===== config.mk =====
export PLATFORM = ihp-sg13g2
export DESIGN_NAME = score_judge
export DESIGN_NICKNAME = d
export VERILOG_FILES = /design/src/rtl/game_pkg.sv /design/src/rtl/score_counter.sv /design/src/rtl/score_judge.sv
export SDC_FILE = /design/constraint.sdc
export NUM_CORES = 1
export LEC_CHECK = 0
export ABC_AREA = 1
export BUFFER_PORTS_ARGS = -buffer_cell sg13g2_buf_2
export CAP_MARGIN = 20
export CELL_PAD_IN_SITES_DETAIL_PLACEMENT = 1
export CELL_PAD_IN_SITES_GLOBAL_PLACEMENT = 2
export CORE_MARGIN = 24
export CORE_UTILIZATION = 31
export CTS_BUF_LIST = sg13g2_buf_2
export DETAILED_ROUTE_END_ITERATION = 8
export GPL_TIMING_DRIVEN = 0
export PLACE_DENSITY_LB_ADDON = 0.1
export SLEW_MARGIN = 20
export SYNTH_ARGS = -nofsm -noshare
export SYNTH_HDL_FRONTEND = slang
export SYNTH_SLANG_ARGS = --single-unit

===== constraint.sdc =====
create_clock -name clk_100mhz -period 1.7 [get_ports clk_100mhz]
set_input_delay 0.085 -clock clk_100mhz [delete_from_list [all_inputs] [get_ports clk_100mhz]]
set_output_delay 0.085 -clock clk_100mhz [all_outputs]
set_load 0.1 [all_outputs]

===== src/rtl/game_pkg.sv =====
// rtl/game_pkg.sv - shared answer width, win score, winner codes and judge state encodings
package game_pkg;

  localparam int ANS_W     = 8;
  localparam int WIN_SCORE = 5;

  localparam logic [3:0] SCORE_MAX = 4'd15;

  localparam logic [1:0] WINNER_NONE = 2'd0;
  localparam logic [1:0] WINNER_P1   = 2'd1;
  localparam logic [1:0] WINNER_P2   = 2'd2;
  localparam logic [1:0] WINNER_TIE  = 2'd3;

  localparam logic [1:0] JS_READY  = 2'd0;
  localparam logic [1:0] JS_LOCKED = 2'd1;
  localparam logic [1:0] JS_OVER   = 2'd2;

  // One saturating step of a 4-bit score; inc and dec together cancel out.
  function automatic logic [3:0] sat_step(input logic [3:0] v, input logic inc, input logic dec);
    logic [3:0] r;
    r = v;
    if (inc && !dec && v != SCORE_MAX) r = v + 4'd1;
    if (dec && !inc && v != 4'd0)      r = v - 4'd1;
    return r;
  endfunction

endpackage


===== src/rtl/score_counter.sv =====
// rtl/score_counter.sv - 4-bit saturating up/down score counter with synchronous clear
module score_counter (
  input  logic       clk_i,
  input  logic       reset_i,
  input  logic       clr_i,
  input  logic       inc_i,
  input  logic       dec_i,
  output logic [3:0] count_o,
  output logic [3:0] count_d_o
);
  import game_pkg::*;

  logic [3:0] count_q;
  logic [3:0] count_d;

  // Next count: clear beats any step; the step never wraps past 0 or 15.
  always_comb begin
    count_d = count_q;
    if (clr_i) count_d = 4'd0;
    else       count_d = sat_step(count_q, inc_i, dec_i);
  end

  // Count register with synchronous active-high reset.
  always_ff @(posedge clk_i) begin
    if (reset_i) count_q <= 4'd0;
    else         count_q <= count_d;
  end

  assign count_o   = count_q;
  assign count_d_o = count_d;

endmodule


===== src/rtl/score_judge.sv =====
// rtl/score_judge.sv - judges player submissions, keeps scores and detects the winner
module score_judge #(
  parameter int ANS_W     = game_pkg::ANS_W,
  parameter int WIN_SCORE = game_pkg::WIN_SCORE
) (
  input  logic             clk_100mhz,
  input  logic             reset,
  input  logic             state_idle,
  input  logic             state_wait,
  input  logic             new_question,
  input  logic             p1_submit_event,
  input  logic             p2_submit_event,
  input  logic [ANS_W-1:0] p1_answer,
  input  logic [ANS_W-1:0] p2_answer,
  input  logic [ANS_W-1:0] expected_answer,
  output logic             is_ans_correct,
  output logic             is_game_over,
  output logic [3:0]       p1_score,
  output logic [3:0]       p2_score,
  output logic [1:0]       winner,
  output logic [1:0]       last_submitter
);
  import game_pkg::*;

  localparam logic [3:0] WIN4 = 4'(WIN_SCORE);

  logic [1:0] state_q, state_d;
  logic       is_ans_correct_q, is_ans_correct_d;
  logic       is_game_over_q, is_game_over_d;
  logic [1:0] winner_q, winner_d;
  logic [1:0] last_submitter_q, last_submitter_d;

  logic       judge;
  logic       p1_ok, p2_ok;
  logic       p1_reach, p2_reach;
  logic [3:0] p1_next, p2_next;

  // A judge cycle needs READY, WAIT and at least one submit; idle clearing always wins.
  always_comb begin
    judge = (state_q == JS_READY) && state_wait && !state_idle
            && (p1_submit_event || p2_submit_event);
    p1_ok = (p1_answer == expected_answer);
    p2_ok = (p2_answer == expected_answer);
  end

  score_counter u_p1_score (
    .clk_i     (clk_100mhz),
    .reset_i   (reset),
    .clr_i     (state_idle),
    .inc_i     (judge && p1_submit_event && p1_ok),
    .dec_i     (judge && p1_submit_event && !p1_ok),
    .count_o   (p1_score),
    .count_d_o (p1_next)
  );

  score_counter u_p2_score (
    .clk_i     (clk_100mhz),
    .reset_i   (reset),
    .clr_i     (state_idle),
    .inc_i     (judge && p2_submit_event && p2_ok),
    .dec_i     (judge && p2_submit_event && !p2_ok),
    .count_o   (p2_score),
    .count_d_o (p2_next)
  );

  // Judge FSM: winner code bits line up with which player reached the win score.
  always_comb begin
    state_d          = state_q;
    is_ans_correct_d = is_ans_correct_q;
    is_game_over_d   = is_game_over_q;
    winner_d         = winner_q;
    last_submitter_d = last_submitter_q;
    p1_reach         = (p1_next >= WIN4);
    p2_reach         = (p2_next >= WIN4);
    if (state_idle) begin
      state_d          = JS_READY;
      is_ans_correct_d = 1'b0;
      is_game_over_d   = 1'b0;
      winner_d         = WINNER_NONE;
      last_submitter_d = 2'b00;
    end else begin
      case (state_q)
        JS_READY: begin
          if (judge) begin
            is_ans_correct_d = (p1_submit_event && p1_ok) || (p2_submit_event && p2_ok);
            last_submitter_d = {p2_submit_event, p1_submit_event};
            if (p1_reach || p2_reach) begin
              is_game_over_d = 1'b1;
              winner_d       = {p2_reach, p1_reach};
              state_d        = JS_OVER;
            end else begin
              state_d = JS_LOCKED;
            end
          end
        end
        JS_LOCKED: if (new_question) state_d = JS_READY;
        JS_OVER:   state_d = JS_OVER;
        default:   state_d = JS_READY;
      endcase
    end
  end

  // Registered judge state and flags; reset overrides every other input.
  always_ff @(posedge clk_100mhz) begin
    if (reset) begin
      state_q          <= JS_READY;
      is_ans_correct_q <= 1'b0;
      is_game_over_q   <= 1'b0;
      winner_q         <= WINNER_NONE;
      last_submitter_q <= 2'b00;
    end else begin
      state_q          <= state_d;
      is_ans_correct_q <= is_ans_correct_d;
      is_game_over_q   <= is_game_over_d;
      winner_q         <= winner_d;
      last_submitter_q <= last_submitter_d;
    end
  end

  assign is_ans_correct = is_ans_correct_q;
  assign is_game_over   = is_game_over_q;
  assign winner         = winner_q;
  assign last_submitter = last_submitter_q;

endmodule


-- Word level (Yosys, flattened, before mapping)
Index checks and enable logic that the tools add are counted.
- register bits after elaboration: 16
- bits of input ports: 31
- output and inout bits: 14
- $add $sub $neg: 4
- $lt $le $gt $ge: 2
- equal/unequal tests: 8
- muxes and demuxes: 10
- reduce and logical (&&, ||, !) cells: 36
- operators by type and width (cell ; number):
    $mux 4 ; 6
    $logic_and 1x1->1 ; 19
    $eq 8x8->1 ; 2
    $add 4x1->4 const B ; 2
    $ge 4x3->1 const B ; 2
    $ne 4x4->1 const B ; 2
    $reduce_bool 4->1 ; 2
    $sub 4x1->4 const B ; 2
    $logic_not 1->1 ; 7
    $mux 2 ; 3
    $pmux 2 s3 ; 1
    $ne 2x2->1 const B ; 2
    $reduce_and 2->1 ; 2
    $logic_or 1x1->1 ; 3
    $reduce_and 3->1 ; 1
    $eq 2x1->1 const B ; 1
    $eq 2x2->1 const B ; 1
    $logic_not 2->1 ; 1
    $reduce_or 2->1 ; 1

-- Depth between registers and ports, before layout
Gate-level depths: netlist of the first run.
- depth in word-level cells: 17
- gate-level depth with buffers: 16
- gate-level depth less buffers: 16

-- Hierarchy
Synthesis of the first run repeated with hierarchy kept, for this count alone.
- cell total of the unflattened synthesis: 173
- area, all modules: 2266.2 um2
- by module, submodules not included (module ; instances ; cells each ; area an instance (um2) ; seq. area each (um2)):
    score_counter ; 2 ; 44 ; 571.5 ; 196.0
    score_judge ; 1 ; 85 ; 1123.1 ; 391.9

-- Worst setup path after synthesis of the first run
OpenSTA, ideal clock, no wires.
- kind: register -> register
- from: reg u_p2_score.count_q[1], in the netlist u_p2_score.count_o[1]
- to: reg winner_q[0], in the netlist winner[0]
- library setup time: 125 ps
- arrival time: 1462 ps
- data required time: 1575 ps
- path slack: 113 ps
- stages on the path, launching flop included: 16
- period minus slack after synthesis: 1587 ps
- cell sequence: dfrbpq_1 nor3_1 inv_1 nor2_1 nor2_2 a21oi_1 nand2_2 nand2_2 nand3_1 nand2_1 nor2_2 nand2_2 nand2_2 nand2_2 nand2_1 a21oi_1
- word-level cells in the longest chain between the ends: 8
- elaborated cells on any way between the ends: 12
- those cells by class: 2 x add/sub; 1 x order compare; 1 x eq/ne; 3 x mux; 5 x reduce/logical
- RTL lines (what ; line ; source):
    from (decl) ; score_counter.sv:13 ; logic [3:0] count_q;
    from (signal assigned) ; score_counter.sv:26 ; else count_q <= count_d;
    parallel branches: the longest is 3 deep, another holds $add 4x1->4 ; -- ;
    $mux 4 (*) ; game_pkg.sv:23 ; if (dec && !inc && v != 4'd0) r = v - 4'd1;
    $mux 4 (*) ; score_counter.sv:19 ; if (clr_i) count_d = 4'd0;
    $ge 4x3->1 (*) ; score_judge.sv:74 ; p2_reach = (p2_next >= WIN4);
    $logic_or 1x1->1 (*) ; score_judge.sv:87 ; if (p1_reach || p2_reach) begin
    $reduce_and 3->1 (no source line) (*) ; -- ;
    to (signal assigned) ; score_judge.sv:115 ; winner_q <= winner_d;
    to (decl) ; score_judge.sv:30 ; logic [1:0] winner_q, winner_d;
Every way passes the cells marked *.
A chain may end at the register's enable or synchronous reset.

-- Worst setup path in the final report of the first run
- from: reg state_q[0]
- to: reg state_q[0]
- word-level cells in the longest chain between the ends: 17
- elaborated cells on any way between the ends: 39
- those cells by class: 2 x order compare; 4 x eq/ne; 9 x mux; 24 x reduce/logical
- RTL lines (what ; line ; source):
    from (decl) ; score_judge.sv:27 ; logic [1:0] state_q, state_d;
    from (signal assigned) ; score_judge.sv:112 ; state_q <= state_d;
    $logic_not 2->1 ; score_judge.sv:40, score_judge.sv:82 ;
    $logic_and 1x1->1 (2 in series) ; score_judge.sv:40 ; judge = (state_q == JS_READY) && state_wait && !state_idle
    $logic_and 1x1->1 ; score_judge.sv:41 ; && (p1_submit_event || p2_submit_event);
    $logic_and 1x1->1, on equally long branches ; -- ;
    $logic_and 1x1->1, on equally long branches ; score_judge.sv:51, score_judge.sv:61 ;
    $logic_not 1->1 ; game_pkg.sv:22 ; if (inc && !dec && v != SCORE_MAX) r = v + 4'd1;
    $logic_and 1x1->1 (2 in series) ; game_pkg.sv:22 ;
    $mux 4 ; game_pkg.sv:22 ;
    $mux 4 ; game_pkg.sv:23 ;
    $mux 4 ; score_counter.sv:19 ;
    $ge 4x3->1, on equally long branches ; score_judge.sv:73, score_judge.sv:74 ;
    $logic_or 1x1->1 ; score_judge.sv:87 ;
    $mux 2 ; score_judge.sv:87 ;
    $mux 2 ; score_judge.sv:84 ; if (judge) begin
    $pmux 2 s3 ; score_judge.sv:82 ; case (state_q)
Several ways; a longest one is shown, not always the timed one. The select of a mux whose other input is x is not followed.

==> results of run 1 <==
==> per-stage QoR <==
step                      setup WS [ps]  hold slack [ps]  power, W  std cells  util [%]
after floorplan                     113              141  0.000558        180         -
after global placement              173              290  0.000594        224      40.2
after detailed placement            137              297  0.000597        224      40.2
after CTS                           103             95.3  0.000739        229      40.9
after global routing              -22.5             81.7  0.000765        233      41.4
final                               152             90.2  0.000735        233      41.4
==> synth_stat cells, types with 3 or more instances <==
master | number | share of area, %
nand2_2 | 12 | 6.1
nand2_1 | 32 | 11
inv_1 | 12 | 3.0
nor2b_1 | 3 | 1.3
nand3_1 | 11 | 4.7
xnor2_1 | 16 | 11
dfrbpq_1 | 16 | 37
nor2_1 | 14 | 4.7
a21oi_1 | 18 | 7.6
nor3_1 | 9 | 3.8
inv_2 | 3 | 1.0
nor2_2 | 6 | 3.0
==> worst register-to-register path, stage by stage (launching register included) <==
cell and delay, ps:
dfrbpq_1 210, nor2_2 70, nand3_1 170, nor2_2 90
nor2b_2 170, nand3_1 160, nand2_1 60, nand2_1 60
nand3_1 70, nand2_2 70, a21oi_1 100, nand3_1 100
a21oi_1 90
==> routing by layer <==
metal   track usage, %  part of all wire (%)
Metal5               0                     0
Metal2            10.6                    54
Metal3            7.02                    46
Metal4               0                  0.34
==> logic make-up (layout without fill, tap and decap cells) <==
kind of cell / count (synthesis) / in the layout
AO/OA/AOI/OAI: 20 / 20
XOR/XNOR: 16 / 16
buffers and inverters: 16 / 69
flip-flops: 16 / 16
other: 1 / 16
AND/OR/NAND/NOR: 96 / 96
==> worst paths after layout <==
kind | startpoint | to | slack (ps)
max | state_q[0]$_SDFFE_PP0P_ | state_q[0]$_SDFFE_PP0P_ | 150
min | reset | u_p2_score.count_o[1]$_SDFF_PP0_ | 90
max reg2reg | state_q[0]$_SDFFE_PP0P_ | state_q[0]$_SDFFE_PP0P_ | 150
min reg2reg | last_submitter[1]$_SDFFE_PP0P_ | last_submitter[1]$_SDFFE_PP0P_ | 310
==> registers in the layout, summed over array words and instances, names as in the netlist <==
| register | cells |
|---|---|
| u_p2_score.count_o | 4 |
| is_game_over | 1 |
| state_q | 2 |
| last_submitter | 2 |
| winner | 2 |
| is_ans_correct | 1 |
| u_p1_score.count_o | 4 |
==> repair_timing <==
action	4_1_cts	5_1_grt
resized for setup	0	1
setup buffers	0	4
hold buffers	0	0
endpoints found under the setup margin	0	5
==> layout make-up <==
cell class	instances	area share, %
inverter	16	3.59
timing repair buffer	48	15.7
sequential	16	28.8
tie	16	4.25
multi-input combinational	132	46.0
clock buffer	5	1.66
==> power groups by stage <==
stage	sequential [W]	combinational [W]	clock (W)
after floorplan	0.000520	0.0000379	0
after global placement	0.000517	0.0000773	0
after detailed placement	0.000517	0.0000802	0
after CTS	0.000509	0.0000809	0.000149
after global routing	0.000508	0.0000921	0.000165
final	0.000509	0.0000820	0.000143
==> results.md, run 1 <==
- DRT antenna net count: 0
- Seq pwr share: 69.3%
- Startpoint Class: flop
- Slew Viols, Final: 0
- Vias in the first global route: 1318
- Cell mode on critical path: nand3_1
- YS warnings: 1
- Well-tap cell count: 0
- XOR/XNOR Fraction of Synth Area: 10.8%
- Worst-path cell chain: nor2_2 -> nand3_1 -> nor2_2 -> nor2b_2 -> nand3_1 -> nand2_1 -> nand2_1 -> nand3_1 -> nand2_2 -> a21oi_1 -> nand3_1 -> a21oi_1
- Final Hold Viols: 0
- Int Pwr: about 0.00061 W
- Dominant synthesized flop cell: dfrbpq_1
- Flops & latches, synth: 16
- Cells after Synth: 165
- Vias/cell: 5.09
- DRC Markers: 0
- DR WL Metal4: 18 um
- Synthesized area per cell: 13.0 um^2
- TritonCTS clock tree: done
- Fmax: about 650 MHz
- Largest family of logic cells by synthesized area: simple AND/OR/NAND/NOR gates
- DIE HEIGHT: around 130 um
- Post-synthesis simple-gate area fraction: 39.1%
- FP Rows: 21
- Routed length on Metal2: 2850 um
- Sequential fraction of the synthesis area: 36.5%
- Power Dens Cells: ~270 nW/um^2
- GRT overflow: 0
- Clock Latency Late Sink: 180 ps
- R2R depth: 12
- DR WL/cell: 22.8 um
- Clk pwr share: ~20%
- CP Depth: 12
- Worst-path clk slew: 50 ps
- Max transition margin: ~91%
- Max-fanout violation count: 0
- Crit Path Max Fanout: 4
- Slowest-stage cell, CP: dfrbpq_1
- RD Place Congestion: ~0.56
- Compound-Gate Fraction of Synth Area: 8.63%
- Setup TNS: 0 ps
- Wire length on Metal3: 2450 um
- Commonest non-fill, non-tap cell in the layout: buf_2
- Psw: 0.000129 W
- Die Area: between 15000 and 20000 um^2
- Comb power frac: between 10% and 20%
- CP Class: flop to flop
- I/O pin cnt: 45
- Status: finished, final reports clean
- Iter 0 DRT Violations: 38
- Worst Hold Class: input port to flop
- Sink Count: 16
- Number of port buffers: between 40 and 50
- CP max stage delay: 210 ps
- Buf+Inv Stages, Crit Path: 0
- Most frequent cells in the layout: 50 x buf_2, 32 x nand2_1, 18 x a21oi_1, 16 x xnor2_1, 16 x tiehi
- CP Capture Type: flop
- CTS root buffer: buf_2
- Inserted Clock Buffers: 5
- Die width: around 130 um
- CP top delay family: simple AND/OR/NAND/NOR gates
- CP required: 1750 ps
- Sw Share: 17.5%
- Final instance area: 2730 um^2
- Nets: 266
- Area of the multi-input gates: 1260 um^2
- Initial Util: 32.5%
- Final clock skew: 4.55 ps
- Endpoints failing setup: 0
- Layout cell share with drive strength beyond 1: 32.2%
- Total number of vias: 1187
- Mapped Area: approximately 2100 um^2
- Number of fill cells in the layout: roughly 520
- Area of placed instances: 2650 um^2
- Drt total wl: 5320 um
- Synthesis-to-finish area growth: 27.3%
- Maximum clock path buffer count: 2
- Post-synthesis mux area share: 0%
- Final HPWL DP: 4650 um
- Core area: 6590 um^2
- CP arrival: ~1600 ps
- Max-cap check violation count: 0
- Post-synth cell types: 23
- Final worst path period share: 91.1%
- Minimum clock period: 1550 ps
- Tightest Pin Transition: 236 ps
- DRT Pass-1 Iters: 4
- Storage cell area: roughly 800 um^2
- Initial antenna violation count: 0
- Peak supply drop: about 2.0 mV
- First-pass GRT wire length: around 8400 um
- ANT cells: 0
- GRT Resource Usage Total: 4.32%
- Hold path depth: 2
- H-tree depth: 2
- Leakage: 227 nW
- Largest net degree at the start of global routing: 9
Note: power is estimated with default switching activity, not from simulation.
==> run 2: changes to the inputs <==
- PLACE_DENSITY: default -> 0.83
- PLACE_DENSITY_LB_ADDON: 0.1 -> default
==> run 2 against run 1 <==
Die area is the same. Clock skew is 0.89 ps lower. Global-route usage about the same. Power rose by 0.24%. Clock power barely moved. Count of clock-buffer cells in the layout is the same.
==> results.md, run 2 (same netlist as run 1, synthesis figures left out) <==
- First-pass GRT wire length: 8320 um
- CP Class: flop to flop
- DRT Pass-1 Iters: 4
- Largest net degree at the start of global routing: 9
- CP Capture Type: flop
- Area of the multi-input gates: 1270 um^2
- Core area: between 6000 and 7000 um^2
- Initial antenna violation count: 0
- Initial Util: 32.5%
- CP arrival: around 1600 ps
- Worst Hold Class: input port to flop
- Peak supply drop: approximately 2.8 mV
- TritonCTS clock tree: done
- Total number of vias: 1156
- DR top layer: Metal4
- Startpoint Class: flop
- Routed length on Metal2: 3260 um
- Inserted Clock Buffers: 5
- Wire length on Metal3: 1960 um
- Total chip power: 0.000736 W
- DRC Markers: 0
- Placement Setup Slack: 124 ps
- Vias in the first global route: around 1300
- ANT cells: 0
- CTS root buffer: buf_2
- Hold-fix buffers, CTS: 0
- DR WL Metal4: 15 um
- Synthesis-to-finish area growth: 29.0%
- Max-cap check violation count: 0
- Clock Latency Late Sink: 190 ps
- Buf+Inv Stages, Crit Path: 0
- Fmax: about 650 MHz
- Commonest non-fill, non-tap cell in the layout: buf_2
- Max transition margin: between 90% and 100%
- Setup TNS: 0 ps
- Final clock skew: 3.66 ps
- Sink Count: 16
- Max-fanout violation count: 0
- Slew Viols, Final: 0
- CP Depth: 12
- Minimum clock period: 1540 ps
- Power Dens Cells: 266 nW/um^2
- FP Rows: 21
- Die width: 131 um
- DR WL/cell: 22.3 um
- Endpoints failing setup: 0
- Number of fill cells in the layout: 530
- Worst-path clk slew: 50 ps
- R2R depth: 12
- GRT Resource Usage Total: approximately 4.3%
- Final worst slack: 163 ps
- Final instance area: ~2800 um^2
- Layout cell share with drive strength beyond 1: around a third
- Crit Path Max Fanout: 4
- Status: finished, final reports clean
- Area of placed instances: 2650 um^2
- Drt total wl: roughly 5200 um
- RSZ-0062 raised after global routing: true
- Final worst path period share: around 90%
- CP startpoint: state_q[1]$_SDFFE_PP0P_
- Worst-path cell chain: nor2_2 -> nand3_1 -> nor2_2 -> nor2b_2 -> nand3_1 -> nand3_1 -> nand3_1 -> nand2_2 -> nand2_2 -> nand2b_2 -> nand2_2 -> a21oi_1
- Tightest Pin Transition: 240 ps
- H-tree depth: 2
- Maximum clock path buffer count: 2
- Iter 0 DRT Violations: 20
- Well-tap cell count: 0
- Final Hold Viols: 0
- Slowest-stage cell, CP: dfrbpq_2
- R2R setup slack: 160 ps
- DIE HEIGHT: 131 um
- CP required: 1750 ps
- RD Place Congestion: 0.469
- CP top delay family: simple AND/OR/NAND/NOR gates
- DRT antenna net count: 0
- Die Area: roughly 17000 um^2
- Nets: ~270
- FF-to-FF Start: state_q[1]$_SDFFE_PP0P_
- Number of port buffers: 44
- GRT overflow: 0
- Final HPWL DP: between 4000 and 5000 um
- I/O pin cnt: 45
- Reg2reg end: winner[0]$_SDFFE_PP0P_
- Leakage: 223 nW
- Most frequent cells in the layout: 49 x buf_2, 31 x nand2_1, 16 x xnor2_1, 16 x a21oi_1, 16 x tiehi
- Storage cell area: roughly 790 um^2
- Vias/cell: 4.92
- Cell mode on critical path: nand3_1
- Worst setup path endpoint: winner[0]$_SDFFE_PP0P_
- CP max stage delay: 200 ps
-- run 2: cell count changes in the layout (fill, tap and decap cells not counted), sizes merged --
cell,delta
buf,+2
-- run 2: timing repair --
item                                    CTS  global route
resized for setup                         0             5
setup buffers                             0             6
endpoints found under the setup margin    0             5
-- run 2: power by group --
group | internal [W] | switching, W
clock network | 0.0000583 | 0.0000876
logic | 0.0000397 | 0.0000414
registers | 0.000509 | 0.000000749
-- run 2: metal layers --
metal | GRT usage [%] | vias to the layer above
Metal3 | 6.23 | 2
Metal4 | 0 | 0
Metal5 | 0 | -
Metal2 | 11.7 | 488
Metal1 | - | 666
-- run 2: final cells by class --
cell class                 instances  area share [%]
multi-input combinational        132            45.9
sequential                        16            28.5
timing repair buffer              50            16.3
tie                               16            4.20
inverter                          16            3.54
clock buffer                       5            1.64
-- run 2: how the worst min path moves through the flow --
| stage | start | cells past startpoint | slack [ps] | endpoint |
|---|---|---|---|---|
| detailed placement | last_submitter[0]$_SDFFE_PP0P_ | 2 | 300 | last_submitter[0]$_SDFFE_PP0P_ |
| global route | reset | 2 | 80 | u_p1_score.count_o[0]$_SDFF_PP0_ |
| CTS | reset | 2 | 90 | u_p1_score.count_o[0]$_SDFF_PP0_ |
| finish | reset | 2 | 90 | u_p1_score.count_o[0]$_SDFF_PP0_ |
| global placement | winner[0]$_SDFFE_PP0P_ | 2 | 290 | winner[0]$_SDFFE_PP0P_ |
| floorplan | reset | 1 | 140 | u_p1_score.count_o[0]$_SDFF_PP0_ |
-- run 2: stage by stage --
step	hold WS [ps]	utilization, %	cells
2_1_floorplan	141	-	180
3_3_place_gp	289	40.2	224
3_5_place_dp	300	40.2	224
4_1_cts	93.2	40.9	229
5_1_grt	82.3	42.0	235
6_report	94.5	42.0	235
